Note: the PDK is modified. The flow below ran on ASAP7 with modified .lib files, in which the cells' delays, pin capacitances and power were randomly rescaled. The results are therefore not those of the original ASAP7. The other PDK files (.lef, .gds, wire RC) are unchanged.

`src/rtl/temp_disp_driver_if.sv`:
```
// temp_disp_driver_if: temperature strobe input and 2-digit 7-segment display outputs
interface temp_disp_driver_if;
   logic       temp_valid;
   logic [7:0] temp_bin;
   logic       busy;
   logic       ovr;
   logic [1:0] disp;
   logic [7:0] dataSeg;
   modport master (output temp_valid, temp_bin, input busy, ovr, disp, dataSeg);
   modport slave  (input temp_valid, temp_bin, output busy, ovr, disp, dataSeg);
endinterface

```
`src/rtl/temp_disp_driver.sv`:
```
// temp_disp_driver: binary temperature to BCD via double-dabble, multiplexed 2-digit 7-segment drive
module temp_disp_driver #(
   parameter int unsigned REFRESH_DIV = 16
) (
   input logic                SYSCLK,
   input logic                RSTN,
   temp_disp_driver_if.slave  bus
);
   localparam logic [1:0]  IDLE   = 2'd0;
   localparam logic [1:0]  CONV   = 2'd1;
   localparam logic [1:0]  UPDATE = 2'd2;
   localparam logic [15:0] LAST   = 16'(REFRESH_DIV - 1);
   localparam logic [7:0]  DASH   = 8'h40;
   logic [1:0]  state;
   logic [7:0]  sh;
   logic [11:0] bcd;
   logic [11:0] bcd_adj;
   logic [2:0]  it;
   logic [7:0]  msb_q;
   logic [7:0]  lsb_q;
   logic        ovr_q;
   logic [15:0] cnt;
   logic [1:0]  disp_q;
   logic [1:0]  disp_nxt;
   logic        wrap;
   logic [7:0]  seg_q;
   function automatic logic [6:0] seg7(input logic [3:0] d);
      case (d)
         4'd0:    seg7 = 7'h3F;
         4'd1:    seg7 = 7'h06;
         4'd2:    seg7 = 7'h5B;
         4'd3:    seg7 = 7'h4F;
         4'd4:    seg7 = 7'h66;
         4'd5:    seg7 = 7'h6D;
         4'd6:    seg7 = 7'h7D;
         4'd7:    seg7 = 7'h07;
         4'd8:    seg7 = 7'h7F;
         4'd9:    seg7 = 7'h6F;
         default: seg7 = 7'h00;
      endcase
   endfunction
   function automatic logic [3:0] dabble(input logic [3:0] n);
      dabble = (n >= 4'd5) ? 4'(n + 4'd3) : n;
   endfunction
   // add-3 correction of every BCD nibble ahead of the shift
   always_comb begin
      bcd_adj = {dabble(bcd[11:8]), dabble(bcd[7:4]), dabble(bcd[3:0])};
   end
   // conversion FSM: capture, eight shift iterations, then load the display registers
   always_ff @(posedge SYSCLK or negedge RSTN) begin
      if (!RSTN) begin
         state <= IDLE;
         sh    <= '0;
         bcd   <= '0;
         it    <= '0;
         msb_q <= '0;
         lsb_q <= '0;
         ovr_q <= 1'b0;
      end else begin
         case (state)
            IDLE: begin
               if (bus.temp_valid) begin
                  sh    <= bus.temp_bin;
                  bcd   <= '0;
                  it    <= '0;
                  state <= CONV;
               end
            end
            CONV: begin
               {bcd, sh} <= {bcd_adj[10:0], sh, 1'b0};
               it        <= it + 3'd1;
               state     <= (it == 3'd7) ? UPDATE : CONV;
            end
            UPDATE: begin
               ovr_q <= (bcd[11:8] != 4'd0);
               msb_q <= (bcd[11:8] != 4'd0) ? DASH : (bcd[7:4] == 4'd0) ? 8'h00 : {1'b0, seg7(bcd[7:4])};
               lsb_q <= (bcd[11:8] != 4'd0) ? DASH : {1'b0, seg7(bcd[3:0])};
               state <= IDLE;
            end
            default: state <= IDLE;
         endcase
      end
   end
   // refresh divider and digit selection run free of the conversion FSM
   always_comb begin
      wrap     = (cnt == LAST);
      disp_nxt = wrap ? ~disp_q : disp_q;
   end
   // digit mux: segments follow the digit that disp selects on the same edge
   always_ff @(posedge SYSCLK or negedge RSTN) begin
      if (!RSTN) begin
         cnt    <= '0;
         disp_q <= 2'b01;
         seg_q  <= '0;
      end else begin
         cnt    <= wrap ? 16'd0 : cnt + 16'd1;
         disp_q <= disp_nxt;
         seg_q  <= disp_nxt[1] ? msb_q : lsb_q;
      end
   end
   assign bus.busy    = (state != IDLE);
   assign bus.ovr     = ovr_q;
   assign bus.disp    = disp_q;
   assign bus.dataSeg = seg_q;
endmodule

```
`src/flat_wrapper.sv`:
```
// flat-port wrapper written by rule: the top's interface ports become plain ports
module temp_disp_driver_flat 
#(
   parameter int unsigned REFRESH_DIV = 16
)
  (SYSCLK, RSTN, bus_temp_valid, bus_temp_bin, bus_busy, bus_ovr, bus_disp, bus_dataSeg);
  temp_disp_driver_if bus_i ();
  input logic SYSCLK;
  input logic RSTN;
  input wire logic [$bits(bus_i.temp_valid)-1:0] bus_temp_valid;
  input wire logic [$bits(bus_i.temp_bin)-1:0] bus_temp_bin;
  output wire logic [$bits(bus_i.busy)-1:0] bus_busy;
  output wire logic [$bits(bus_i.ovr)-1:0] bus_ovr;
  output wire logic [$bits(bus_i.disp)-1:0] bus_disp;
  output wire logic [$bits(bus_i.dataSeg)-1:0] bus_dataSeg;
  assign bus_i.temp_valid = bus_temp_valid;
  assign bus_i.temp_bin = bus_temp_bin;
  assign bus_busy = bus_i.busy;
  assign bus_ovr = bus_i.ovr;
  assign bus_disp = bus_i.disp;
  assign bus_dataSeg = bus_i.dataSeg;
  temp_disp_driver #(.REFRESH_DIV(REFRESH_DIV)) u_core (.SYSCLK(SYSCLK), .RSTN(RSTN), .bus(bus_i));
endmodule
```
`config.mk`:
```
export PLATFORM = asap7
export DESIGN_NAME = temp_disp_driver_flat
export DESIGN_NICKNAME = d
export VERILOG_FILES = /design/src/rtl/temp_disp_driver_if.sv /design/src/rtl/temp_disp_driver.sv /design/src/flat_wrapper.sv
export SDC_FILE = /design/constraint.sdc
export NUM_CORES = 1
export LEC_CHECK = 0
export ABC_CLOCK_PERIOD_IN_PS = 325
export BUFFER_PORTS_ARGS = -buffer_cell BUFx4_ASAP7_75t_R
export CELL_PAD_IN_SITES_DETAIL_PLACEMENT = 2
export CELL_PAD_IN_SITES_GLOBAL_PLACEMENT = 2
export CORE_UTILIZATION = 43
export CORNER = TC
export CTS_BUF_LIST = BUFx8_ASAP7_75t_R
export DETAILED_ROUTE_END_ITERATION = 10
export GPL_TIMING_DRIVEN = 0
export PLACE_DENSITY_LB_ADDON = 0.1
export SLEW_MARGIN = 5
export SYNTH_ARGS = -nofsm -noshare
export SYNTH_HDL_FRONTEND = slang
export SYNTH_SLANG_ARGS = --single-unit
export TC_NLDM_LIB_FILES = /design/modified/asap7sc7p5t_AO_RVT_TT_nldm_211120.lib /design/modified/asap7sc7p5t_INVBUF_RVT_TT_nldm_220122.lib /design/modified/asap7sc7p5t_OA_RVT_TT_nldm_211120.lib /design/modified/asap7sc7p5t_SIMPLE_RVT_TT_nldm_211120.lib /design/modified/asap7sc7p5t_SEQ_RVT_TT_nldm_220123.lib
```
`constraint.sdc`:
```
# times in ps, capacitances in fF
create_clock -name SYSCLK -period 325 [get_ports SYSCLK]
set_input_delay 48.75 -clock SYSCLK [delete_from_list [all_inputs] [get_ports SYSCLK]]
set_output_delay 48.75 -clock SYSCLK [all_outputs]
set_load 3 [all_outputs]
```
`asap7_excerpts/config.mk`:
```
# Excerpt of asap7/config.mk
# A value set with ?= is a default, which the design's own settings replace.
export DONT_USE_CELLS          = *x1p*_ASAP7* *xp*_ASAP7*
export DONT_USE_CELLS          += SDF* ICG*
export MIN_ROUTING_LAYER       ?= M2
export MIN_CLK_ROUTING_LAYER   ?= M4
export MAX_ROUTING_LAYER       ?= M7
```
`asap7_excerpts/tech.lef`:
```
# Excerpt of asap7/lef/asap7_tech_1x_201209.lef
LAYER M1
  TYPE ROUTING ;
  DIRECTION VERTICAL ;
  PITCH 0.036 ;
  WIDTH 0.018 ;
END M1
LAYER M2
  TYPE ROUTING ;
  DIRECTION HORIZONTAL ;
  WIDTH 0.018 ;
  PITCH 0.045 0.036 ;
END M2
LAYER M3
  TYPE ROUTING ;
  DIRECTION VERTICAL ;
  PITCH 0.036 ;
  WIDTH 0.018 ;
END M3
LAYER M4
  TYPE ROUTING ;
  DIRECTION HORIZONTAL ;
  PITCH 0.048 ;
  WIDTH 0.024 ;
END M4
LAYER M5
  TYPE ROUTING ;
  DIRECTION VERTICAL ;
  PITCH 0.048 ;
  WIDTH 0.024 ;
END M5
LAYER M6
  TYPE ROUTING ;
  DIRECTION HORIZONTAL ;
  PITCH 0.064 ;
  WIDTH 0.032 ;
END M6
LAYER M7
  TYPE ROUTING ;
  DIRECTION VERTICAL ;
  PITCH 0.064 ;
  WIDTH 0.032 ;
  TYPE ROUTING ;
  DIRECTION VERTICAL ;
END M7
# Excerpt of asap7/lef/asap7sc7p5t_28_R_1x_220121a.lef
SITE asap7sc7p5t
  CLASS CORE ;
  SIZE 0.054 BY 0.270 ;
END asap7sc7p5t
```
`asap7_excerpts/setRC.tcl`:
```
# Excerpt of asap7/setRC.tcl
# Resistance in kohm and capacitance in fF, per um of wire. Final timing uses extracted values instead.
set_layer_rc -layer M2 -resistance 4.62311E-02 -capacitance 1.84542E-01
set_layer_rc -layer M3 -resistance 3.63251E-02 -capacitance 1.53955E-01
set_layer_rc -layer M4 -resistance 2.03083E-02 -capacitance 1.89434E-01
set_layer_rc -layer M5 -resistance 1.93005E-02 -capacitance 1.71593E-01
set_layer_rc -layer M6 -resistance 1.18619E-02 -capacitance 1.76146E-01
set_layer_rc -layer M7 -resistance 1.25311E-02 -capacitance 1.47030E-01
set_wire_rc -signal -resistance 3.23151E-02 -capacitance 1.73323E-01
set_wire_rc -clock -resistance 5.13971E-02 -capacitance 1.44549E-01
```
`asap7_excerpts/modified/cells.lib`:
```
/* modified .lib: these are not the original PDK's values */
/* An excerpt, not the whole library; the values are the modified ones that the flow read. Cells:
   for some kinds of gate, the type with the most total area after synthesis of run 1. Some cells of
   the worst setup path after layout of run 1 are included. Some of that path's arcs have their
   delay table, with only the index points near the path's slews and loads. Where several tables fit
   an arc's edges, the slowest sets its delay; tables that set no delay on this path are left out.
   Further tables are examples, with their first few index points only. Units and nominal
   conditions, the same in each file, are given once. Other cells, attributes and tables are
   omitted. */
/* /design/modified/asap7sc7p5t_AO_RVT_TT_nldm_211120.lib (modified) */
library (asap7sc7p5t_AO_RVT_TT_nldm_211120) {
  delay_model : table_lookup;
  capacitive_load_unit (1,ff);
  leakage_power_unit : "1pW";
  time_unit : "1ps";
  voltage_unit : "1V";
  input_threshold_pct_fall : 50;
  input_threshold_pct_rise : 50;
  nom_voltage : 0.7;
  output_threshold_pct_fall : 50;
  output_threshold_pct_rise : 50;
  slew_lower_threshold_pct_fall : 10;
  slew_lower_threshold_pct_rise : 10;
  slew_upper_threshold_pct_fall : 90;
  slew_upper_threshold_pct_rise : 90;
  lu_table_template (delay_template_7x7_x1) {
    variable_1 : input_net_transition;
    variable_2 : total_output_net_capacitance;
  }
  power_lut_template (power_template_7x7_x1) {
    variable_1 : input_transition_time;
    variable_2 : total_output_net_capacitance;
  }
  cell (AO21x1_ASAP7_75t_R) {
    area : 0.08748;
    leakage_power () {
      value : 241.453;
    }
    pin (Y) {
      direction : output;
      function : "(A1 * A2) + (B)";
      timing () {
        related_pin : "A1";
        timing_sense : positive_unate;
        timing_type : combinational;
        cell_rise (delay_template_7x7_x1) {
          index_1 ("5, 10, 20");
          index_2 ("0.72, 1.44, 2.88");
          values ( \
            "10.0971, 12.0789, 15.68", \
            "10.768, 12.7489, 16.3467", \
            "12.0004, 13.9834, 17.5885" \
          );
        }
      }
      internal_power () {
        related_pin : "B";
        when : "(!A1 * !A2)";
        rise_power (power_template_7x7_x1) {
          index_1 ("5, 10");
          index_2 ("0.72, 1.44");
          values ( \
            "0.100061, 0.104075", \
            "0.0959429, 0.0997296" \
          );
        }
      }
    }
    pin (A1) {
      direction : input;
      capacitance : 0.505983;
      rise_capacitance : 0.505983;
      fall_capacitance : 0.498206;
    }
    pin (A2) {
      direction : input;
      capacitance : 0.518718;
      rise_capacitance : 0.518718;
      fall_capacitance : 0.518345;
    }
    pin (B) {
      direction : input;
      capacitance : 0.519371;
      rise_capacitance : 0.513704;
      fall_capacitance : 0.519371;
    }
  }
}
/* /design/modified/asap7sc7p5t_INVBUF_RVT_TT_nldm_220122.lib (modified) */
library (asap7sc7p5t_INVBUF_RVT_TT_nldm_211120) {
  lu_table_template (delay_template_7x7_x1) {
    variable_1 : input_net_transition;
    variable_2 : total_output_net_capacitance;
  }
  power_lut_template (power_template_7x7_x1) {
    variable_1 : input_transition_time;
    variable_2 : total_output_net_capacitance;
  }
  cell (BUFx2_ASAP7_75t_R) {
    area : 0.0729;
    leakage_power () {
      value : 178.718;
    }
    pin (Y) {
      direction : output;
      function : "A";
      timing () {
        related_pin : "A";
        timing_sense : positive_unate;
        timing_type : combinational;
        cell_rise (delay_template_7x7_x1) {
          index_1 ("5, 10, 20");
          index_2 ("1.44, 2.88");
          values ( \
            "14.2255, 17.0106", \
            "15.7187, 18.4453", \
            "18.4324, 21.1775" \
          );
        }
      }
      internal_power () {
        related_pin : "A";
        rise_power (power_template_7x7_x1) {
          index_1 ("5, 10, 20");
          index_2 ("1.44, 2.88");
          values ( \
            "0.285021, 0.298651", \
            "0.279043, 0.291541", \
            "0.2666, 0.274579" \
          );
        }
      }
    }
    pin (A) {
      direction : input;
      capacitance : 0.512908;
      rise_capacitance : 0.512908;
      fall_capacitance : 0.512861;
    }
  }
  cell (INVx1_ASAP7_75t_R) {
    area : 0.04374;
    leakage_power () {
      value : 116.13;
    }
    pin (Y) {
      direction : output;
      function : "!A";
      timing () {
        related_pin : "A";
        timing_sense : negative_unate;
        timing_type : combinational;
        cell_rise (delay_template_7x7_x1) {
          index_1 ("5, 10");
          index_2 ("0.72, 1.44");
          values ( \
            "4.48965, 6.39681", \
            "5.65458, 7.55034" \
          );
        }
      }
    }
    pin (A) {
      direction : input;
      capacitance : 0.681921;
      rise_capacitance : 0.681921;
      fall_capacitance : 0.681612;
    }
  }
}
/* /design/modified/asap7sc7p5t_OA_RVT_TT_nldm_211120.lib (modified) */
library (asap7sc7p5t_OA_RVT_TT_nldm_211120) {
  lu_table_template (delay_template_7x7_x1) {
    variable_1 : input_net_transition;
    variable_2 : total_output_net_capacitance;
  }
  cell (OAI21x1_ASAP7_75t_R) {
    area : 0.11664;
    leakage_power () {
      value : 259.157;
    }
    pin (Y) {
      direction : output;
      function : "(!A1 * !A2) + (!B)";
      timing () {
        related_pin : "A1";
        timing_sense : negative_unate;
        timing_type : combinational;
        cell_rise (delay_template_7x7_x1) {
          index_1 ("5, 10, 20");
          index_2 ("0.72, 1.44, 2.88");
          values ( \
            "7.7487, 9.88605, 14.1279", \
            "8.88645, 11.0452, 15.3139", \
            "11.2464, 13.5173, 17.8007" \
          );
        }
      }
    }
    pin (A1) {
      direction : input;
      capacitance : 1.02341;
      rise_capacitance : 1.02341;
      fall_capacitance : 1.00929;
    }
    pin (A2) {
      direction : input;
      capacitance : 0.876297;
      rise_capacitance : 0.876297;
      fall_capacitance : 0.876228;
    }
    pin (B) {
      direction : input;
      capacitance : 1.15063;
      rise_capacitance : 1.14867;
      fall_capacitance : 1.15063;
    }
  }
}
/* /design/modified/asap7sc7p5t_SIMPLE_RVT_TT_nldm_211120.lib (modified) */
library (asap7sc7p5t_SIMPLE_RVT_TT_nldm_211120) {
  lu_table_template (delay_template_7x7_x1) {
    variable_1 : input_net_transition;
    variable_2 : total_output_net_capacitance;
  }
  cell (AND2x2_ASAP7_75t_R) {
    area : 0.08748;
    leakage_power () {
      value : 323.538;
    }
    pin (Y) {
      direction : output;
      function : "(A * B)";
      timing () {
        related_pin : "A";
        timing_sense : positive_unate;
        timing_type : combinational;
        cell_rise (delay_template_7x7_x1) {
          index_1 ("5, 10");
          index_2 ("1.44, 2.88, 5.76");
          values ( \
            "14.1276, 16.7327, 21.2588", \
            "15.0082, 17.6054, 22.149" \
          );
        }
      }
    }
    pin (A) {
      direction : input;
      capacitance : 0.575158;
      rise_capacitance : 0.575158;
      fall_capacitance : 0.559423;
    }
    pin (B) {
      direction : input;
      capacitance : 0.626323;
      rise_capacitance : 0.62597;
      fall_capacitance : 0.626323;
    }
  }
  cell (NAND2x1_ASAP7_75t_R) {
    area : 0.08748;
    leakage_power () {
      value : 149.626;
    }
    pin (Y) {
      direction : output;
      function : "(!A) + (!B)";
      timing () {
        related_pin : "A";
        timing_sense : negative_unate;
        timing_type : combinational;
        cell_rise (delay_template_7x7_x1) {
          index_1 ("5, 10");
          index_2 ("0.72, 1.44");
          values ( \
            "8.50922, 10.9399", \
            "9.91585, 12.4263" \
          );
        }
      }
    }
    pin (A) {
      direction : input;
      capacitance : 1.23773;
      rise_capacitance : 1.23773;
      fall_capacitance : 1.19246;
    }
    pin (B) {
      direction : input;
      capacitance : 1.23791;
      rise_capacitance : 1.23605;
      fall_capacitance : 1.23791;
    }
  }
  cell (NOR2x1_ASAP7_75t_R) {
    area : 0.08748;
    leakage_power () {
      value : 179.718;
    }
    pin (Y) {
      direction : output;
      function : "(!A * !B)";
      timing () {
        related_pin : "A";
        timing_sense : negative_unate;
        timing_type : combinational;
        cell_rise (delay_template_7x7_x1) {
          index_1 ("5, 10");
          index_2 ("0.72, 1.44");
          values ( \
            "10.3507, 13.4797", \
            "12.0276, 15.1813" \
          );
        }
      }
    }
    pin (A) {
      direction : input;
      capacitance : 1.23167;
      rise_capacitance : 1.1854;
      fall_capacitance : 1.23167;
    }
    pin (B) {
      direction : input;
      capacitance : 1.25113;
      rise_capacitance : 1.25113;
      fall_capacitance : 1.24809;
    }
  }
  cell (OR3x1_ASAP7_75t_R) {
    area : 0.08748;
    leakage_power () {
      value : 157.071;
    }
    pin (Y) {
      direction : output;
      function : "(A) + (B) + (C)";
    }
    pin (A) {
      direction : input;
      capacitance : 0.561934;
      rise_capacitance : 0.561934;
      fall_capacitance : 0.559941;
    }
    pin (B) {
      direction : input;
      capacitance : 0.525409;
      rise_capacitance : 0.514656;
      fall_capacitance : 0.525409;
    }
    pin (C) {
      direction : input;
      capacitance : 0.525681;
      rise_capacitance : 0.513924;
      fall_capacitance : 0.525681;
    }
  }
  cell (OR4x1_ASAP7_75t_R) {
    area : 0.10206;
    pin (Y) {
      direction : output;
      function : "(A) + (B) + (C) + (D)";
      timing () {
        related_pin : "C";
        timing_sense : positive_unate;
        timing_type : combinational;
        cell_fall (delay_template_7x7_x1) {
          index_1 ("40, 80, 160");
          index_2 ("2.88, 5.76, 11.52");
          values ( \
            "48.7332, 58.7643, 76.7267", \
            "54.5949, 64.8634, 82.9177", \
            "63.1462, 73.6794, 92.0128" \
          );
        }
      }
    }
    pin (A) {
      direction : input;
      capacitance : 0.566366;
      rise_capacitance : 0.566366;
      fall_capacitance : 0.562873;
    }
    pin (B) {
      direction : input;
      capacitance : 0.524262;
      rise_capacitance : 0.51402;
      fall_capacitance : 0.524262;
    }
    pin (C) {
      direction : input;
      capacitance : 0.520388;
      rise_capacitance : 0.510178;
      fall_capacitance : 0.520388;
    }
    pin (D) {
      direction : input;
      capacitance : 0.53887;
      rise_capacitance : 0.527052;
      fall_capacitance : 0.53887;
    }
  }
  cell (OR5x1_ASAP7_75t_R) {
    area : 0.11664;
    pin (Y) {
      direction : output;
      function : "(A) + (B) + (C) + (D) + (E)";
      timing () {
        related_pin : "E";
        timing_sense : positive_unate;
        timing_type : combinational;
        cell_fall (delay_template_7x7_x1) {
          index_1 ("10, 20, 40");
          index_2 ("0.72, 1.44, 2.88, 5.76, 11.52");
          values ( \
            "42.3424, 46.4564, 53.0866, 63.8803, 82.5465", \
            "44.0575, 48.1762, 54.8009, 65.5929, 84.2764", \
            "46.9973, 51.1285, 57.7439, 68.5345, 87.2108" \
          );
        }
      }
    }
    pin (A) {
      direction : input;
      capacitance : 0.490828;
      rise_capacitance : 0.490828;
      fall_capacitance : 0.489532;
    }
    pin (B) {
      direction : input;
      capacitance : 0.446184;
      rise_capacitance : 0.435248;
      fall_capacitance : 0.446184;
    }
    pin (C) {
      direction : input;
      capacitance : 0.444606;
      rise_capacitance : 0.433357;
      fall_capacitance : 0.444606;
    }
    pin (D) {
      direction : input;
      capacitance : 0.445204;
      rise_capacitance : 0.434189;
      fall_capacitance : 0.445204;
    }
    pin (E) {
      direction : input;
      capacitance : 0.480647;
      rise_capacitance : 0.468834;
      fall_capacitance : 0.480647;
    }
  }
  cell (TIEHIx1_ASAP7_75t_R) {
    area : 0.04374;
    leakage_power () {
      value : 1.39416;
    }
    pin (H) {
      direction : output;
      function : "1";
    }
  }
  cell (XOR2x2_ASAP7_75t_R) {
    area : 0.16038;
    leakage_power () {
      value : 502.519;
    }
    pin (Y) {
      direction : output;
      function : "(A * !B) + (!A * B)";
      timing () {
        related_pin : "B";
        timing_sense : negative_unate;
        timing_type : combinational;
        when : "A";
        cell_rise (delay_template_7x7_x1) {
          index_1 ("5, 10, 20, 40");
          index_2 ("1.44, 2.88");
          values ( \
            "24.0755, 26.8804", \
            "25.3634, 28.1685", \
            "27.9272, 30.7318", \
            "32.2756, 35.129" \
          );
        }
      }
    }
    pin (A) {
      direction : input;
      capacitance : 1.06817;
      rise_capacitance : 0.973411;
      fall_capacitance : 1.06817;
    }
    pin (B) {
      direction : input;
      capacitance : 1.12756;
      rise_capacitance : 1.12756;
      fall_capacitance : 1.11863;
    }
  }
}
/* /design/modified/asap7sc7p5t_SEQ_RVT_TT_nldm_220123.lib (modified) */
library (asap7sc7p5t_SEQ_RVT_TT_nldm_220123) {
  lu_table_template (delay_template_7x7) {
    variable_1 : input_net_transition;
    variable_2 : total_output_net_capacitance;
  }
  power_lut_template (passive_power_template_7x1) {
    variable_1 : input_transition_time;
  }
  cell (DFFASRHQNx1_ASAP7_75t_R) {
    area : 0.37908;
    leakage_power () {
      value : 493.429;
    }
    pin (QN) {
      direction : output;
      function : "IQN";
      timing () {
        related_pin : "CLK";
        timing_sense : non_unate;
        timing_type : rising_edge;
        cell_fall (delay_template_7x7) {
          index_1 ("5, 10, 20, 40");
          index_2 ("2.88, 5.76");
          values ( \
            "47.7234, 57.2582", \
            "48.9512, 58.4859", \
            "51.3374, 60.8738", \
            "55.3615, 64.9007" \
          );
        }
      }
    }
    pin (CLK) {
      direction : input;
      capacitance : 0.435125;
      rise_capacitance : 0.435125;
      fall_capacitance : 0.43343;
      internal_power () {
        when : "(!D * !RESETN * !SETN * !QN)";
        rise_power (passive_power_template_7x1) {
          index_1 ("5, 10, 20");
          values ( \
            "0.453924, 0.448984, 0.440688" \
          );
        }
      }
    }
    pin (D) {
      direction : input;
      capacitance : 0.527978;
      rise_capacitance : 0.527978;
      fall_capacitance : 0.52523;
    }
    pin (RESETN) {
      direction : input;
      capacitance : 0.695403;
      rise_capacitance : 0.695403;
      fall_capacitance : 0.693085;
    }
    pin (SETN) {
      direction : input;
      capacitance : 1.01468;
      rise_capacitance : 1.01261;
      fall_capacitance : 1.01468;
    }
    ff (IQN,IQNN) {
      clear : "!SETN";
      clocked_on : "CLK";
      next_state : "!D";
      preset : "!RESETN";
    }
  }
}
```
# results with the modified .lib
# The excerpt's cells in the synthesized netlist of run 1
# synth_cells_by_type
cell_type	count	total_area_um2
DFFASRHQNx1	65	24.640
AO21x1	31	2.712
BUFx2	36	2.624
INVx1	49	2.143
OR3x1	23	2.012
XOR2x2	11	1.764
OAI21x1	15	1.750
AND2x2	19	1.662
NAND2x1	16	1.400
OR4x1	7	0.714
NOR2x1	4	0.350
OR5x1	2	0.233
TIEHIx1	1	0.044
types not in the excerpt (15)	88	9.973
total	367	52.021

# Slew, load and delay along the final worst setup path of run 1
# Loads are pin plus wire capacitance. Wire resistance can move a delay away from a plain table lookup.
# layout_launch
kind	register to register
launch_clock_arrival_ps	43.2
# layout_path_arcs
cell_type	arc	edges	wire_delay_in_ps	input_slew_ps	fanout	load_fF	arc_delay_ps
DFFASRHQNx1	CLK -> QN	rise -> fall	0.0	13.5	5	4.98	56.3
OR5x1	E -> Y	fall -> fall	0.7	39.0	6	5.34	66.2
OR4x1	C -> Y	fall -> fall	1.2	46.1	5	4.47	54.7
OR5x1	E -> Y	fall -> fall	0.5	38.1	1	1.16	49.2
XOR2x2	B -> Y	fall -> rise	0.1	17.7	1	0.73	25.9
# layout_path_end
t_arrival_ps	298.1
required_ps	356.5
path_slack_ps	58.5

# results with the modified .lib
==> results of run 1 <==
==> kinds of logic after synthesis <==
group	share of synthesized area, %
other	0.1682
flip-flops	47.37
XOR/XNOR	4.933
AO/OA/AOI/OAI	20.68
AND/OR/NAND/NOR	17.68
buffers and inverters	9.165
==> per-layer routing <==
layer	global-route usage, %	wire, um
M3	16.75	546
M4	1.675	47
M5	2.645	21
M7	0	0
M6	0	0
M2	17.22	401
==> flip-flops by register name (all words and copies together) (netlist names) <==
name                count
u_core.bus.ovr          1
u_core.bus.disp         2
u_core.bus.dataSeg      7
u_core.state            2
u_core.lsb_q            7
u_core.it               3
u_core.cnt             16
u_core.msb_q            7
u_core.bcd             12
u_core.sh               8
==> layout make-up <==
cell class	instances	share of cell area, %
Tie cell	66	4.693
Multi-Input combinational cell	215	36.62
Timing Repair Buffer	21	3.484
Tap cell	80	3.792
Clock buffer	10	2.844
Buffer	36	4.266
Sequential cell	65	40.06
Inverter	49	3.484
Clock inverter	6	0.7585
==> power breakdown <==
part | internal [mW] | switching (mW)
logic | 0.341 | 0.265
registers | 0.486 | 0.0468
clock network | 0.184 | 0.0928
total | 1.01 | 0.405
==> stage by stage <==
step / utilization, % / instances / total power, mW
after global routing: 51.96 / 548 / 1.462
final: 51.96 / 548 / 1.416
after global placement: 50.09 / 532 / 1.140
after detailed placement: 50.09 / 532 / 1.148
after CTS: 51.96 / 548 / 1.423
after floorplan: - / 431 / 1.047
==> layout by cell type (no fill, tap or decap), types with 7 or more instances in the layout <==
cell / netlist / layout
BUFx8: 0 / 10
BUFx2: 36 / 36
AO21x1: 31 / 31
XOR2x2: 11 / 11
AND3x1: 15 / 15
OR3x1: 23 / 23
AOI21x1: 9 / 9
AND2x2: 19 / 19
TIEHIx1: 1 / 65
OAI21x1: 15 / 15
INVx1: 49 / 49
BUFx4: 0 / 21
NAND2x1: 16 / 16
AO32x1: 13 / 13
OA211x2: 8 / 8
OR4x1: 7 / 7
OA21x2: 11 / 11
DFFASRHQNx1: 65 / 65
==> path summary, 6_finish.rpt <==
kind,slack [ps],start,end
worst max-delay path,58,u_core.cnt[0],u_core.cnt[15]
worst min-delay path,26,RSTN,u_core.sh[4]
worst max register to register,58,u_core.cnt[0],u_core.cnt[15]
worst min register to register,37,u_core.sh[3],u_core.sh[3]
max in group asynchronous,233,RSTN,u_core.bus.disp[0]
min in group SYSCLK,36,bus_temp_bin[0],u_core.sh[0]
==> run summary, run 1 <==
finished layout cell area = 61.51 um^2
Worst path most repeated cell = OR5x1
DP Area = 59.30 um^2
Tcrit/Tclk final = 82.01%
Hold Fails Final Rpt = 0
DRT Pass-1 Iters = 3
hold crit path type = primary input to async pin
library cells used by synthesis = 28
post-layout worst setup margin = 58.46 ps
power per standard cell area = 23020 nW/um^2
Final setup viols = 0
Seq cells post-synth = 65
main flop type after synthesis = DFFASRHQNx1
clock skew = 2.945 ps
root buffer cell = BUFx8
DP HPWL = 746 um
H-tree levels = 3
row count = 40
Ports = 23
pin count of the biggest net entering global routing = 66
RD Place Congestion = 0.5424
Max clock buf depth = 2
sequential fraction of the synthesis area = 47.37%
Worst-path clk slew = 14 ps
count of pins over their slew limit = 0
RSZ-0062 raised after global routing = false
R2R depth = 4
Core Box Area = 118.4 um^2
Crit path required time = 357 ps
Final min period = 266.5 ps
Num Clock Sinks = 65
Startpoint Class = register
Die X = 13.00 um
vias in the first global route = 3509
initial core utilization = 43.94%
gr ovfl total = 0
initial drt markers = 81
hold_buf cts = 0
Slowest Stage Delay on Critical Path = 66 ps
wirelength, routed = 1015 um
Post-synth top cells = 65 x DFFASRHQNx1, 49 x INVx1, 36 x BUFx2
Avg WL per Cell = 1.852 um
Fmax achieved = 3.752 GHz
Mapped Cells = 367
Reg area = 24.64 um^2
crit-path cells = OR5x1, OR4x1, OR5x1, XOR2x2
Yosys warning count = 1
Worst Setup End Kind = register
synthesis-to-finish area growth = 18.25%
CTS tree = built
Setup CP Type = register to register
area leader, netlist = DFFASRHQNx1
fraction of registers with async set/reset = 100.0%
Num CTS Buffers = 9
Top delay family on crit path = simple AND/OR/NAND/NOR gates
Vias/cell = 6.422
hold_ws = 25.91 ps
Crit Path Max Fanout = 6
Post-CTS Setup Repair Bufs = 0
Multi-input gate area = 22.53 um^2
worst slew pin tran = 140.1 ps
post-route setup TNS = 0 ps
Post-DRT Antenna Nets = 0
die height = 13.00 um
outcome = finished clean
Placement Setup Slack = 61.39 ps
share of layout cells above drive strength 1 = 27.99%
Total Routing Usage GR = 7.854%
Die ar. = 169.0 um^2
DRC Markers = 0
fin nets = 474
Synth area leaders = DFFASRHQNx1 47%, AO21x1 5.2%, BUFx2 5.0%
syn avg cell area = 0.1417 um^2
static leakage = 79.75 nW
Max-slew headroom = 56.21%
cell with the most instances after synthesis = DFFASRHQNx1
share of the synthesized area in the top cell type = 47.37%
Max-Cap Viols = 0
first-pass GRT wire length = 1684 um
worst vdd ir = 8.936 mV
Crit path depth = 4
WP buf/inv = 0
CTS resizes = 0
vias = 3519
Worst path slowest cell = OR5x1
Skew-Pair Late Insertion Delay = 43 ps
ant diodes = 0
port buffer count = 21
Fillers = 809
crit path DAT = 298 ps
post-synthesis instance area = 52.02 um^2
Note: power is estimated with default switching activity, not from simulation.
==> run 2: changes to the inputs <==
ABC_CLOCK_PERIOD_IN_PS = 240   (was 325)
CORE_UTILIZATION = 39   (was 43)
clock period = 240 ps   (was 325 ps; I/O delays follow)
# results with the modified .lib
==> run summary, run 2 (synthesis results as in run 1) <==
Startpoint Class = register
Skew-Pair Late Insertion Delay = 43 ps
hold crit path type = primary input to async pin
post-route core utilization = 47.38%
DRC Markers = 0
Largest register FFs = 16
Fmax achieved = 4.302 GHz
final instance count without filler cells = 553
Post-DRT Antenna Nets = 0
vias = 3541
wirelength, routed = 1068 um
Final setup viols = 0
CTS resizes = 0
pin count of the biggest net entering global routing = 66
Vias/cell = 6.403
Total Routing Usage GR = 7.733%
port buffer count = 21
most frequent cells in the layout = 65 x DFFASRHQNx1, 65 x TIEHIx1, 49 x INVx1, 36 x BUFx2, 31 x AO21x1
first-pass GRT wire length = 1786 um
post-layout worst setup margin = 7.570 ps
Num Clock Sinks = 65
count of pins over their slew limit = 0
Num CTS Buffers = 9
vias in the first global route = 3622
Avg WL per Cell = 1.931 um
Crit path required time = 270 ps
row count = 42
Reg2Reg Launch Point = u_core.cnt[1]
fin nets = 477
root buffer cell = BUFx8
Setup CP Type = register to register
Top reg by flops = u_core.cnt
Final min period = 232.4 ps
Max clock buf depth = 2
Worst Setup End Kind = register
start point of the critical path = u_core.cnt[1]
Ports = 23
worst vdd ir = 6.764 mV
gr ovfl total = 0
static leakage = 80.19 nW
Max-slew headroom = 56.45%
power per standard cell area = 31070 nW/um^2
Hold Fails Final Rpt = 0
die height = 13.55 um
Placement Setup Slack = -14.27 ps
Die ar. = 183.6 um^2
H-tree levels = 3
ant diodes = 0
post-route setup TNS = 0 ps
Crit Path Max Fanout = 5
CTS tree = built
finished layout cell area = 61.80 um^2
Tcrit/Tclk final = 96.85%
Inst Count DP = 536
worst slew pin tran = 139.3 ps
Die X = 13.55 um
RD Place Congestion = 0.5380
clock skew = 2.232 ps
biggest regs = u_core.cnt x16, u_core.bcd x12, u_core.sh x8
initial core utilization = 39.88%
DRT Pass-1 Iters = 3
outcome = finished clean
synthesis-to-finish area growth = 18.81%
initial drt markers = 59
Worst-path clk slew = 12 ps
Core Box Area = 130.4 um^2
share of layout cells above drive strength 1 = 28.14%
RSZ-0062 raised after global routing = false
Max-Cap Viols = 0
DP HPWL = 780.3 um
DP Area = 59.41 um^2
crit path DAT = 262 ps
-- run 2: final cells by class --
cell class	count	area, um^2
multi-input cells	215	22.53
tie cells	66	2.887
well taps	84	2.449
clock inverters	3	0.2041
repair buffers	24	2.406
fillers	861	68.63
inverters	49	2.143
flip-flops and latches	65	24.64
plain buffers	36	2.624
clock buffers	11	1.925
-- run 2: routing by layer --
metal,track usage [%],wire length (um),vias up,share of wire [%]
M1,-,-,1371,-
M7,0,0,-,0
M2,16.67,443,2065,41
M6,0,0,0,0
M4,1.788,41,21,3.8
M5,2.562,22,0,2.1
M3,16.60,560,84,52
-- run 2: through the flow --
step	total power [mW]	hold slack (ps)
5_1_grt	1.988	20.91
3_3_place_gp	1.547	37.17
3_5_place_dp	1.558	38.00
2_1_floorplan	1.418	17.07
4_1_cts	1.932	20.74
6_report	1.921	21.30
-- run 2: path summary, 6_finish.rpt --
kind / endpoint / slack, ps / depth (start not counted)
min: u_core.cnt[1] / 21 / 1
max in group asynchronous: u_core.bus.disp[0] / 162 / 1
min reg2reg: u_core.sh[6] / 38 / 1
min in group SYSCLK: u_core.sh[0] / 22 / 3
max reg2reg: u_core.cnt[15] / 8 / 4
max: u_core.cnt[15] / 8 / 4
-- run 2: timing repair --
action                     4_1_cts  5_1_grt
setup endpoints to repair        3        1
setup buffers                    1        2
pin swaps                        1        1
hold buffers                     0        0
gates cloned                     0        0
-- run 2: worst max-delay path: stages, from the launching register on --
cell	delay (ps)
DFFASRHQNx1	54
OR5x1	48
OR4x1	48
OR5x1	42
XOR2x2	26
-- run 2: report_power, final --
part | total (mW) | internal [mW] | switching [mW]
clock | 0.374 | 0.261 | 0.113
combinational | 0.823 | 0.462 | 0.361
sequential | 0.723 | 0.658 | 0.0645
total | 1.92 | 1.38 | 0.539
